===== config.mk =====
export PLATFORM = asap7
export DESIGN_NAME = truth_table_sweeper
export DESIGN_NICKNAME = d
export VERILOG_FILES = /design/src/rtl/truth_table_sweeper.sv
export SDC_FILE = /design/constraint.sdc
export NUM_CORES = 1
export LEC_CHECK = 0
export BUFFER_PORTS_ARGS = -buffer_cell BUFx2_ASAP7_75t_R
export CAP_MARGIN = 40
export CORE_ASPECT_RATIO = 0.9
export CORE_MARGIN = 1
export CORE_UTILIZATION = 30
export CORNER = TC
export DETAILED_ROUTE_END_ITERATION = 10
export PLACE_DENSITY = 0.57
export RECOVER_POWER = 25
export SYNTH_ARGS = -nofsm -noshare
export SYNTH_HDL_FRONTEND = slang
export SYNTH_SLANG_ARGS = --single-unit

===== constraint.sdc =====
# times in ps, capacitances in fF
create_clock -name clk -period 220 [get_ports clk]
set_clock_uncertainty 10 [all_clocks]
set_input_delay 44 -clock clk [delete_from_list [all_inputs] [get_ports clk]]
set_output_delay 44 -clock clk [all_outputs]
set_load 1 [all_outputs]

===== src/rtl/truth_table_sweeper.sv =====
// Truth-table sweeper for a 3-input combinational gate.
// Steps the gate through all eight input vectors {in1,in2,in3} = 000..111.
// Each vector is held for SETTLE_CYCLES cycles, then the gate output is sampled
// for one cycle. The 8-bit table is assembled with bit [7-v] holding the output
// for vector v. The finished table is compared against an expected table that
// is latched when the sweep starts.
module truth_table_sweeper #(
    parameter int SETTLE_CYCLES = 4,
    parameter int CNT_W         = 8
) (
    input  logic       clk,
    input  logic       rst_n,
    input  logic       start,
    input  logic       abort,
    input  logic [7:0] expected,
    output logic [2:0] dut_in,
    input  logic       dut_out,
    output logic       busy,
    output logic       done,
    output logic [7:0] observed,
    output logic [7:0] mismatch_mask,
    output logic       match
);

    localparam logic [1:0] S_IDLE   = 2'd0;
    localparam logic [1:0] S_SETTLE = 2'd1;
    localparam logic [1:0] S_SAMPLE = 2'd2;
    localparam logic [1:0] S_DONE   = 2'd3;

    // Last settle count before the output is considered stable.
    localparam logic [CNT_W-1:0] SETTLE_LAST = CNT_W'(SETTLE_CYCLES - 1);

    logic [1:0]       state;
    logic [1:0]       state_next;
    logic [2:0]       idx;
    logic [CNT_W-1:0] cnt;
    logic [7:0]       shadow;
    logic [7:0]       expected_latched;

    logic start_ok;
    logic abort_run;

    // Abort wins over start in IDLE. Abort is honoured only while vectors are
    // still being applied, so a sweep that has reached DONE always commits.
    assign start_ok  = (state == S_IDLE) && start && !abort;
    assign abort_run = abort && ((state == S_SETTLE) || (state == S_SAMPLE));

    // Next-state decode for the sweep sequencer.
    always_comb begin
        // NOTE: default assignment first so every path drives state_next and no latch is inferred.
        state_next = state;
        case (state)
            S_IDLE:   if (start_ok) state_next = S_SETTLE;
            S_SETTLE: begin
                if (abort_run)               state_next = S_IDLE;
                else if (cnt == SETTLE_LAST) state_next = S_SAMPLE;
            end
            S_SAMPLE: begin
                if (abort_run)        state_next = S_IDLE;
                else if (idx == 3'd7) state_next = S_DONE;
                else                  state_next = S_SETTLE;
            end
            S_DONE:   state_next = S_IDLE;
            default:  state_next = S_IDLE;
        endcase
    end

    // State register.
    always_ff @(posedge clk or negedge rst_n) begin
        // NOTE: sequential state uses non-blocking assignments so all registers update together at the edge.
        if (!rst_n) state <= S_IDLE;
        else        state <= state_next;
    end

    // Vector index, settle counter, gate drive and the partial-table shadow.
    always_ff @(posedge clk or negedge rst_n) begin
        if (!rst_n) begin
            idx              <= '0;
            cnt              <= '0;
            dut_in           <= '0;
            shadow           <= '0;
            expected_latched <= '0;
        end else if (abort_run) begin
            // Abandon the sweep. The partial table is thrown away.
            idx    <= '0;
            cnt    <= '0;
            dut_in <= '0;
            shadow <= '0;
        end else begin
            case (state)
                S_IDLE: begin
                    if (start_ok) begin
                        expected_latched <= expected;
                        idx              <= '0;
                        cnt              <= '0;
                        dut_in           <= 3'b000;
                        shadow           <= '0;
                    end
                end
                S_SETTLE: cnt <= cnt + CNT_W'(1);
                S_SAMPLE: begin
                    shadow[3'd7 - idx] <= dut_out;
                    if (idx != 3'd7) begin
                        idx    <= idx + 3'd1;
                        dut_in <= idx + 3'd1;
                        cnt    <= '0;
                    end
                end
                S_DONE:   dut_in <= 3'b000;
                default:  dut_in <= 3'b000;
            endcase
        end
    end

    // Busy spans the sweep. Done pulses for the single cycle after the commit.
    always_ff @(posedge clk or negedge rst_n) begin
        if (!rst_n) begin
            busy <= 1'b0;
            done <= 1'b0;
        end else begin
            done <= (state == S_DONE);
            if (start_ok)
                busy <= 1'b1;
            else if (abort_run || (state == S_DONE))
                busy <= 1'b0;
        end
    end

    // Result registers. They hold their value until the next DONE commit or reset.
    always_ff @(posedge clk or negedge rst_n) begin
        if (!rst_n) begin
            observed      <= '0;
            mismatch_mask <= '0;
            match         <= 1'b0;
        end else if (state == S_DONE) begin
            observed      <= shadow;
            mismatch_mask <= shadow ^ expected_latched;
            match         <= (shadow == expected_latched);
        end
    end

endmodule

# After elaboration in Yosys (flattened, before gate mapping)
# Index checks and enable logic that the tools add are counted.
[classes]
div = 0
bitwise_logic = 2
multipliers = 0
mux = 23
addsub = 3
shifts = 0
order_cmp = 2
n_reduce_logical = 18
n_eq_ne = 11
[ops]
columns = ["operator", "count"]
rows = [
  ["$mux W8", 4],
  ["$pmux W8 S3", 1],
  ["$pmux W8 S2", 1],
  ["$mux W3", 4],
  ["$reduce_and A3 Y1", 4],
  ["$mux W2", 5],
  ["$pmux W3 S3", 1],
  ["$add A8 B1 Y8 const B", 1],
  ["$bwmux W8", 1],
  ["$eq A8 B2 Y1 const B", 1],
  ["$eq A8 B8 Y1", 1],
  ["$pmux W2 S4", 1],
  ["$reduce_bool A4 Y1", 2],
  ["$xor A8 B8 Y8", 1],
  ["$ne A3 B2 Y1 const B", 2],
  ["$ne A3 B3 Y1 const B", 2],
  ["$pmux W3 S2", 1],
  ["$eq A2 B2 Y1 const B", 2],
  ["$logic_and A1 B1 Y1", 4],
  ["$lt A3 B4 Y1 const B", 1],
  ["$reduce_and A2 Y1", 2],
  ["$add A3 B1 Y3 const B", 1],
  ["$demux W1 S3", 1],
  ["$eq A3 B3 Y1 const B", 1],
  ["other kinds (11)", 14],
]
[totals]
romBits = 0
output_inout_bits = 22
memories = 0
ramBits = 0
latchBits = 0
reg_bits = 51
in_bits = 13

# Longest topological paths before layout
# Gate-level depths: netlist of run 1.
[depth]
word_depth = 8
ltp_mapped = 7
mapped_depth_nobuf = 4

# Worst setup path after synthesis of run 1
# OpenSTA, ideal clock, no wires.
[synth_timing]
path_kind = "register -> register"
startpoint = "register cnt[1]"
endpoint = "register cnt[7]"
slack_ps = -38.2
n_path_buf = 0
period_less_slack_ps = 258.2
required_ps = 182.1
arrival_time_ps = 220.3
stages_incl_launch_ff = 5
cell_sequence = "DFFASRHQNx1 OR5x1 OR2x2 OR4x1 OAI21x1"
[synth_between]
elab_chain_len = 3
[synth_rtl]
columns = ["element", "line_no", "rtl"]
rows = [
  ["start: declaration", "36", "logic [CNT_W-1:0] cnt;"],
  ["start signal: assignment", "100", "S_SETTLE: cnt <= cnt + CNT_W'(1);"],
  ["$add A8 B1 Y8", "100", ""],
  ["$pmux W8 S3", "90", "case (state)"],
  ["$mux W8", "83", "end else if (abort_run) begin"],
]
# No other way between the ends.
# A chain may end at the register's enable or synchronous reset.

# Final worst setup path of run 1
[layout_timing]
startpoint = "register state[0]"
endpoint = "register cnt[5]"
[layout_between]
elab_chain_len = 5
elab_cells_between_ends = 13
cone_classes = "eq/ne: 4; mux: 2; reduce/logical: 7"
[layout_rtl]
columns = ["element", "line_no", "rtl"]
rows = [
  ["start: declaration", "33", "logic [1:0] state;"],
  ["start signal: assignment", "72", "else state <= state_next;"],
  ["$eq A2 B1 Y1 (tied with other cells)", "46, 90", ""],
  ["$logic_or A1 B1 Y1 / $logic_and A1 B1 Y1 (equally long branches)", "46, 45", ""],
  ["$logic_and A1 B1 Y1 (on tied branches)", "46, 45", ""],
  ["$ne A3 B2 Y1 (no line) (tied with other cells)", "--", ""],
  ["$reduce_and A3 Y1 (no line)", "--", ""],
]
# Several ways; a longest one is shown, not always the timed one.

==> results of run 1 <==
[worst paths after layout]
| path | slack, ps | end | from |
|---|---|---|---|
| worst max register to register | -23 | cnt[5] | state[0] |
| min in group asynchronous | 43 | dut_in[0] | rst_n |
| worst min-delay path | 9 | expected_latched[3] | expected[3] |
| worst max-delay path | -23 | cnt[5] | state[0] |
| max in group asynchronous | 106 | observed[6] | rst_n |
| worst min register to register | 49 | cnt[7] | cnt[7] |
[through the flow]
step           cell area, µm²  power [W]  TNS, ps  setup slack [ps]
2_1_floorplan            42.0   0.000862     -190             -34.0
3_3_place_gp             49.6    0.00101     -720             -26.8
3_5_place_dp             49.6    0.00101     -846             -30.0
4_1_cts                  53.2    0.00123     -450             -20.3
5_1_grt                  54.0    0.00129     -801             -29.4
6_report                 54.0    0.00124     -549             -22.8
[report_power, final]
part,switching (W),internal [W]
combinational,0.000316,0.000365
clock,0.0000894,0.0000636
sequential,0.0000461,0.000355
[kinds of logic (layout without fill, tap and decap cells)]
kind of cell    Yosys count  in the layout  synth area share [%]
other cells               1             51                 0.111
flops                    51             51                  49.3
compound gates           73             75                  21.7
buf+inv                  50            145                  7.66
xor+xnor                  8              8                  3.27
simple gates             77             77                  18.0
[cell usage in the layout, fill, tap and decap left out, drive strengths merged, types with 4 or more instances in the layout]
cell         n
AO21        10
BUF        109
TIEHI       51
NOR2         4
OAI21        7
OR3          9
AND2         4
AND4         5
OA21        28
OA211       12
OR4          6
AND3        10
XNOR2        8
DFFASRHQN   51
INV         36
OAI22        8
NAND2       33
[synth_stat cells (2+ instances only)]
| master | number | share of area [%] |
|---|---|---|
| AND2x2 | 4 | 0.89 |
| AND3x1 | 10 | 2.2 |
| AND4x1 | 5 | 1.3 |
| AO21x1 | 8 | 1.8 |
| AO32x1 | 2 | 0.59 |
| AOI21x1 | 3 | 0.89 |
| BUFx2 | 5 | 0.93 |
| BUFx3 | 6 | 1.3 |
| BUFx4f | 2 | 0.59 |
| BUFx6f | 2 | 0.74 |
| DFFASRHQNx1 | 51 | 49 |
| INVx1 | 32 | 3.6 |
| INVx2 | 2 | 0.30 |
| NAND2x1 | 33 | 7.4 |
| NOR2x1 | 4 | 0.89 |
| NOR3x1 | 2 | 0.82 |
| OA211x2 | 12 | 3.6 |
| OA21x2 | 28 | 7.3 |
| OA31x2 | 2 | 1.1 |
| OAI21x1 | 7 | 2.1 |
| OAI22x1 | 8 | 3.0 |
| OR2x2 | 3 | 0.67 |
| OR3x1 | 9 | 2.0 |
| OR4x1 | 6 | 1.6 |
| XNOR2x2 | 8 | 3.3 |
[state kept, by name (all words and copies together) (netlist names), 2 cells and up]
register / cells
state: 2
shadow: 8
mismatch_mask: 8
cnt: 8
observed: 8
dut_in: 3
idx: 3
expected_latched: 8
[final cells by class]
cell class                 instances  area share (%)
multi-input combinational        160            33.8
tie                               51            4.13
inverter                          35            3.03
sequential                        51            35.8
tap                               78            4.21
clock buffer                       6            1.32
timing repair buffer             103            17.5
clock inverter                     1           0.189
[per-layer routing]
layer | vias up | GRT usage, % | part of all wire, %
M1 | 1122 | - | -
M2 | 1597 | 14.1 | 46
M3 | 116 | 10.3 | 46
M6 | 0 | 0 | 0
M4 | 26 | 1.33 | 5.1
M7 | - | 0 | 0
M5 | 0 | 1.43 | 2.8
[critical path, delay by kind of cell (launching register included)]
kind            cells  cell delay, ps
flops               1              70
simple gates        1              35
buf+inv             3              73
compound gates      2              38
[what timing repair did]
| item | 4_1_cts | 5_1_grt |
|---|---|---|
| pin swaps | 19 | 10 |
| gates resized for setup | 32 | 7 |
| gates cloned | 4 | 0 |
| setup buffers | 5 | 6 |
| endpoints found under the hold margin | 59 | 0 |
| hold buffers | 9 | 0 |
| setup endpoints to repair | 49 | 51 |
==> reports/metrics.yaml, run 1 <==
setup_path:
  path_cells: "BUFx3, OR3x1, BUFx3, BUFx6f, OAI21x1, OA31x2"
  start_kind: "flip-flop"
  cp_slowest_cell: "DFFASRHQNx1"
  rr_worst_depth: 6
  cp_max_fo: 7
  crit_path_max_incr_delay_ps: 70
  cpMostUsedCell: "BUFx3"
  crit_required_ps: 253
  critPathCaptureType: "flip-flop"
  cp.arrival_ps: 276
  critPathKind: "reg -> reg"
timing:
  setup_slack_ps: -22.8
  whs_ps: 8.56
  drv_slew: 0
  max-slew-margin-rel_pct: 27.3
  tightest_slew_ps: 233
  setup_viol: 48
  finalCritPeriodShare_pct: 110
  rsz0062_at_grt: "true"
  period_needed_ps: 243
  hold_viol: 0
  fmax_ghz: 4.12
hold_path:
  worst_hold_path_type: "in -> reg"
  hold_depth: 3
global_route:
  grt_pass1_vias: 2616
  grt_util_all_layers_pct: 5.53
  grt_first_pass_wirelength_mm: 1.30
  grt_max_degree: 52
  grt_overflow: 0
yosys:
  synth_area_per_cell_um2: 0.151
  synth.cell_area_um2: 39.2
  synth_cells: 260
  yosysWarnings: 1
  ys_seq_area_share_pct: 49.3
  ys.flop_type: "DFFASRHQNx1"
  synth_cell_types: 31
  synth_seq_cells: 51
  async_reset_ff_share_pct: 100
floorplan:
  die_x_um: 14.1
  core_area_um2: 126
  ios: 35
  die_area_um2: 181
  rows: 39
  start_util_pct: 31.1
  die_y_um: 12.8
place:
  hpwl_um: 577
  port_buffers: 34
  place_congestion: 0.578
  dp_cells: 455
drt:
  drt_iter0_drc: 79
  drt.antenna.violating_nets: 0
  drt-pass1-iter-count: 4
  wl_m3_um: 363
  num_vias: 2861
  route.m4.wl_um: 40
  drc: 0
  wl_per_cell_um: 1.63
  routed_wl_um: 791
  via_per_inst: 5.90
  m2Wirelength_um: 365
pwr:
  p_leak_nw: 44.4
  power.density_nw_per_um2: 22900
  ir_worst_vdd_mv: 4.30
layout:
  fin_util_pct: 42.8
  area_delta_synth_final_pct: 37.6
  multi_input_area_um2: 18.2
  drive_gt1_share_pct: 47.9
  layout.nets: 420
  nFillCells: 637
  fin_cells: 485
  n_antenna_cell: 0
  regArea_um2: 19.3
clock_network:
  cts_num_sinks: 51
  cts_tree: "built"
  htree_levels: 2
  clock-root-buffer: "BUFx4"
  cts_buffers: 5
  cts_buffer_depth: 2
  clk_pin_slew_ps: 30
  clk_latency_ps: 59
job:
  drv_cap: 0
run_status:
  outcome: "complete, but fails checks"
  violations: "setup timing"
Note: power is estimated with default switching activity, not from simulation.
==> inputs of run 2 (changes only) <==
--- a/config.mk
+++ b/config.mk
@@ -7,7 +7,6 @@
 export LEC_CHECK = 0
 export BUFFER_PORTS_ARGS = -buffer_cell BUFx2_ASAP7_75t_R
 export CAP_MARGIN = 40
-export CORE_ASPECT_RATIO = 0.9
 export CORE_MARGIN = 1
 export CORE_UTILIZATION = 30
 export CORNER = TC
==> reports/metrics.yaml, run 2 (synthesis gave the netlist of run 1 again) <==
timing:
  finalCritPeriodShare_pct: 109  # was 110%
  setup_tns_ps: -454  # was -549 ps
  drv_slew: 0  # unchanged
  fmax_ghz: 4.17  # was 4.12 GHz
  max-slew-margin-rel_pct: 31.3  # was 27.3%
  hold_viol: 0  # unchanged
  period_needed_ps: 240  # was 243 ps
  setup_slack_ps: -19.5  # was -22.8 ps
  tightest_slew_ps: 220  # was 233 ps
  setup_viol: 48  # unchanged
  rsz0062_at_grt: "true"  # unchanged
setup_path:
  reg2reg_slack_ps: -20  # was -23 ps
  cp.arrival_ps: 270  # was 276 ps
  crit_required_ps: 251  # was 253 ps
  critPathCaptureType: "flip-flop"  # unchanged
  rr_worst_depth: 5  # was 6
  worstReg2RegEnd: "shadow[1]"  # was cnt[5]
  critPathKind: "reg -> reg"  # unchanged
  cp_max_fo: 7  # unchanged
  rr_startpoint: "state[1]"  # was state[0]
  start_kind: "flip-flop"  # unchanged
place:
  port_buffers: 34  # unchanged
  place_congestion: 0.515  # was 0.578
  hpwl_um: 568  # was 577 µm
  place_ws_ps: -29.2  # was -30.0 ps
  place_area_um2: 49.7  # was 49.6 µm²
job:
  drv_cap: 0  # unchanged
hold_path:
  worst_hold_path_type: "in -> reg"  # unchanged
  min_to: "expected_latched[7]"  # was expected_latched[3]
  hold_start: "expected[7]"  # was expected[3]
  hold_depth: 3  # unchanged
drt:
  wl_per_cell_um: 1.61  # was 1.63 µm
  routed_wl_um: 783  # was 791 µm
  drt-pass1-iter-count: 4  # unchanged
  drt.antenna.violating_nets: 0  # unchanged
  num_vias: 2864  # was 2861
  drt_iter0_drc: 31  # was 79
  via_per_inst: 5.88  # was 5.90
  drc: 0  # unchanged
global_route:
  grt_util_all_layers_pct: 5.47  # was 5.53%
  grt_max_degree: 52  # unchanged
  grt_first_pass_wirelength_mm: 1.25  # was 1.30 mm
  grt_overflow: 0  # unchanged
  grt_pass1_vias: 2635  # was 2616
layout:
  n_antenna_cell: 0  # unchanged
  design_area_um2: 53.3  # was 54.0 µm²
  area_delta_synth_final_pct: 35.8  # was 37.6%
  final_cell_mix: "DFFASRHQNx1 (51), TIEHIx1 (51), BUFx3 (44)"  # was DFFASRHQNx1 (51), TIEHIx1 (51), BUFx3 (45)
  layout.nets: 416  # was 420
  regArea_um2: 19.3  # unchanged
  nFillCells: 654  # was 637
  multi_input_area_um2: 17.6  # was 18.2 µm²
  drive_gt1_share_pct: 45.7  # was 47.9%
floorplan:
  core_area_um2: 129  # was 126 µm²
  die_area_um2: 181  # about the same
  start_util_pct: 30.4  # was 31.1%
  die_y_um: 13.4  # was 12.8 µm
  die_x_um: 13.4  # was 14.1 µm
  rows: 42  # was 39
  ios: 35  # unchanged
pwr:
  power.total_w: 0.00120  # was 0.00124 W
  p_leak_nw: 43.3  # was 44.4 nW
  ir_worst_vdd_mv: 4.95  # was 4.30 mV
  power.density_nw_per_um2: 22600  # was 22900 nW/µm²
clock_network:
  clock-root-buffer: "BUFx4"  # unchanged
  cts_buffers: 5  # unchanged
  cts_buffer_depth: 2  # unchanged
  clk_pin_slew_ps: 31  # was 30 ps
  cts_num_sinks: 51  # unchanged
  htree_levels: 2  # unchanged
  clk_latency_ps: 61  # was 59 ps
  cts_tree: "built"  # unchanged
run_status:
  outcome: "complete, but fails checks"  # unchanged
  violations: "setup timing"  # unchanged
## run 2: cell count changes in the layout (fill, tap and decap cells not counted), moves of 2 or more
cell,previous run,this run
NAND2x1,16,25
INVx1,32,30
NAND2x2,17,8
INVx2,1,3
BUFx6f,12,10
## run 2: where the power goes
part	total [W]	switching [W]	internal, W
logic	0.000666	0.000302	0.000363
registers	0.000399	0.0000438	0.000355
clock network	0.000137	0.0000916	0.0000458
total	0.00120	0.000438	0.000764
## run 2: final cells by class
cell class | count | area share [%]
Clock buffer | 5 | 0.958
Clock inverter | 2 | 0.301
Inverter | 35 | 3.23
Multi-Input combinational cell | 159 | 33.1
Sequential cell | 51 | 36.3
Tap cell | 84 | 4.60
Tie cell | 51 | 4.19
Timing Repair Buffer | 100 | 17.3
## run 2: per-stage QoR
step / std cells / hold WS, ps / utilization (%)
2_1_floorplan: 310 / 12.8 / -
3_3_place_gp: 460 / 49.5 / 38.4
3_5_place_dp: 460 / 50.2 / 38.4
4_1_cts: 486 / 7.54 / 40.9
5_1_grt: 487 / 3.08 / 41.2
6_report: 487 / 7.10 / 41.2
## run 2: how the worst max path moves through the flow
stage / start / end / slack, ps
6_report: state[1] / shadow[1] / -20
5_1_grt: state[1] / shadow[5] / -22
4_1_cts: state[0] / shadow[1] / -18
3_5_place_dp: state[0] / shadow[4] / -29
3_3_place_gp: state[0] / shadow[4] / -27
2_1_floorplan: cnt[3] / cnt[7] / -34
## run 2: metal layers
layer  GRT usage, %  wire length [µm]  vias up
M1                -                 -     1112
M2             12.8               328     1617
M3             10.7               380      112
M4             1.71                58       23
M5             1.46                16        0
M6                0                 0        0
M7                0                 0        -
## run 2: timing repair
item	4_1_cts	5_1_grt
gates resized for setup	25	9
endpoints found under the hold margin	59	0
gates cloned	3	1
hold buffers	9	0
setup buffers	7	1
pin swaps	20	8
endpoints found under the setup margin	47	52
## run 2: worst max-delay path, cell delays in order (launching register included)
cell and delay [ps]:
DFFASRHQNx1 64, BUFx6f 26, OR3x2 45, BUFx3 27, OA211x2 33, OAI22x1 14
==> inputs of run 3 (changes only) <==
--- a/config.mk
+++ b/config.mk
@@ -13,6 +13,7 @@
 export DETAILED_ROUTE_END_ITERATION = 10
 export PLACE_DENSITY = 0.57
 export RECOVER_POWER = 25
+export REMOVE_ABC_BUFFERS = 1
 export SYNTH_ARGS = -nofsm -noshare
 export SYNTH_HDL_FRONTEND = slang
 export SYNTH_SLANG_ARGS = --single-unit
==> reports/metrics.yaml, run 3 (synthesis gave the netlist of run 1 again) <==
global_route:
  grt_first_pass_wirelength_mm: 1.32  # was 1.25 mm
  use_m4_pct: 1.75  # was 1.71%
  grt_util_all_layers_pct: 5.69  # was 5.47%
  top_usage_layer: "M2"  # unchanged
  grt_overflow: 0  # unchanged
  grt_pass1_vias: 2765  # was 2635
  use_m2_pct: 12.7  # was 12.8%
  gr-usage-m3_pct: 12.0  # was 10.7%
  grt_max_degree: 41  # was 52
clock_network:
  cts_buffers: 5  # unchanged
  cts_tree: "built"  # unchanged
  cts_buffer_depth: 2  # unchanged
  cts_num_sinks: 51  # unchanged
  htree_levels: 2  # unchanged
  clk_pin_slew_ps: 29  # was 31 ps
  clk_latency_ps: 60  # was 61 ps
  clock-root-buffer: "BUFx4"  # unchanged
hold_path:
  worst_hold_path_type: "in -> async"  # was in -> reg
floorplan:
  core_area_um2: 129  # unchanged
  start_util_pct: 30.4  # unchanged
  rows: 42  # unchanged
  die_x_um: 13.4  # unchanged
  die_y_um: 13.4  # unchanged
  ios: 35  # unchanged
  die_area_um2: 181  # unchanged
layout:
  final_cell_mix: "DFFASRHQNx1 (51), TIEHIx1 (51), BUFx2 (43)"  # was DFFASRHQNx1 (51), TIEHIx1 (51), BUFx3 (44)
  drive_gt1_share_pct: 48.4  # was 45.7%
  design_area_um2: 53.8  # was 53.3 µm²
  fin_cells: 487  # unchanged
  layout.nets: 415  # was 416
  n_antenna_cell: 0  # unchanged
  area_delta_synth_final_pct: 37.2  # was 35.8%
pwr:
  p_leak_nw: 43.8  # was 43.3 nW
  ir_worst_vdd_mv: 5.01  # was 4.95 mV
  power.density_nw_per_um2: 22500  # was 22600 nW/µm²
setup_path:
  critPathCaptureType: "flip-flop"  # unchanged
  cp.arrival_ps: 283  # was 270 ps
  start_kind: "flip-flop"  # unchanged
  crit_required_ps: 254  # was 251 ps
  reg2reg_slack_ps: -29  # was -20 ps
  cp_max_fo: 7  # unchanged
  critPathKind: "reg -> reg"  # unchanged
timing:
  tightest_slew_ps: 186  # was 220 ps
  setup_slack_ps: -28.5  # was -19.5 ps
  period_needed_ps: 249  # was 240 ps
  setup_viol: 49  # was 48
  finalCritPeriodShare_pct: 113  # was 109%
  fmax_ghz: 4.02  # was 4.17 GHz
  rsz0062_at_grt: "true"  # unchanged
  drv_slew: 0  # unchanged
  hold_viol: 0  # unchanged
  max-slew-margin-rel_pct: 42.0  # was 31.3%
place:
  port_buffers: 34  # unchanged
  dp_cells: 456  # was 460
  place_congestion: 0.532  # was 0.515
  hpwl_um: 575  # was 568 µm
  place_area_um2: 49.2  # was 49.7 µm²
  place_ws_ps: -30.9  # was -29.2 ps
drt:
  routed_wl_um: 795  # was 783 µm
  drt.antenna.violating_nets: 0  # unchanged
  drc: 0  # unchanged
  via_per_inst: 5.84  # was 5.88
  drt-pass1-iter-count: 3  # was 4
  num_vias: 2845  # was 2864
  drt_iter0_drc: 53  # was 31
  wl_per_cell_um: 1.63  # was 1.61 µm
run_status:
  outcome: "complete, but fails checks"  # unchanged
  violations: "setup timing"  # unchanged
job:
  drv_cap: 0  # unchanged
## run 3: cell count changes in the layout (fill, tap and decap cells not counted), sizes merged
| cell | before | now |
|---|---|---|
| BUF | 105 | 104 |
| INV | 37 | 38 |
## run 3: worst max-delay path, stage by stage, from the launching register on
cell	delay, ps
DFFASRHQNx1	69
INVx1	17
BUFx3	21
OR4x1	45
BUFx6f	30
NAND2x1	14
OA21x2	23
## run 3: metrics by stage
stage          total power [W]  util [%]  hold WS (ps)  setup TNS, ps
6_report               0.00121      41.6          4.47           -824
5_1_grt                0.00126      41.6          4.37          -1061
4_1_cts                0.00118      40.8          5.81           -759
3_5_place_dp          0.000981      38.1          40.3          -1080
3_3_place_gp          0.000978      38.1          40.8           -974
2_1_floorplan         0.000811         -          12.8          -2028
## run 3: final cells by class
class / instances / area, µm²
fillers: 643 / 75.4
flip-flops and latches: 51 / 19.3
multi-input cells: 159 / 18.2
repair buffers: 99 / 9.17
well taps: 84 / 2.45
tie cells: 51 / 2.23
inverters: 35 / 1.63
clock buffers: 5 / 0.510
clock inverters: 3 / 0.292
## run 3: report_power, final
part	total, W	internal [W]	switching, W
logic	0.000655	0.000354	0.000301
clock network	0.000146	0.0000497	0.0000966
registers	0.000407	0.000355	0.0000521
## run 3: metal layers
metal	vias to the layer above	wire length, µm
M7	-	0
M3	109	411
M5	0	15
M4	22	52
M6	0	0
M1	1111	-
M2	1603	315
## run 3: repair_timing
action / CTS / global route
hold buffers: 10 / 0
pin swaps: 21 / 19
endpoints found under the hold margin: 19 / 0
endpoints found under the setup margin: 50 / 53
setup buffers: 2 / 6
gates cloned: 4 / 1
resized for setup: 33 / 14
## run 3: path summary, 6_finish.rpt
path | startpoint | to | depth (start not counted)
max in group asynchronous | rst_n | mismatch_mask[2] | 3
min reg2reg | cnt[7] | cnt[7] | 1
max reg2reg | state[0] | expected_latched[3] | 6
min | rst_n | cnt[6] | 3
min in group clk | expected[4] | expected_latched[4] | 3
max | state[0] | expected_latched[3] | 6
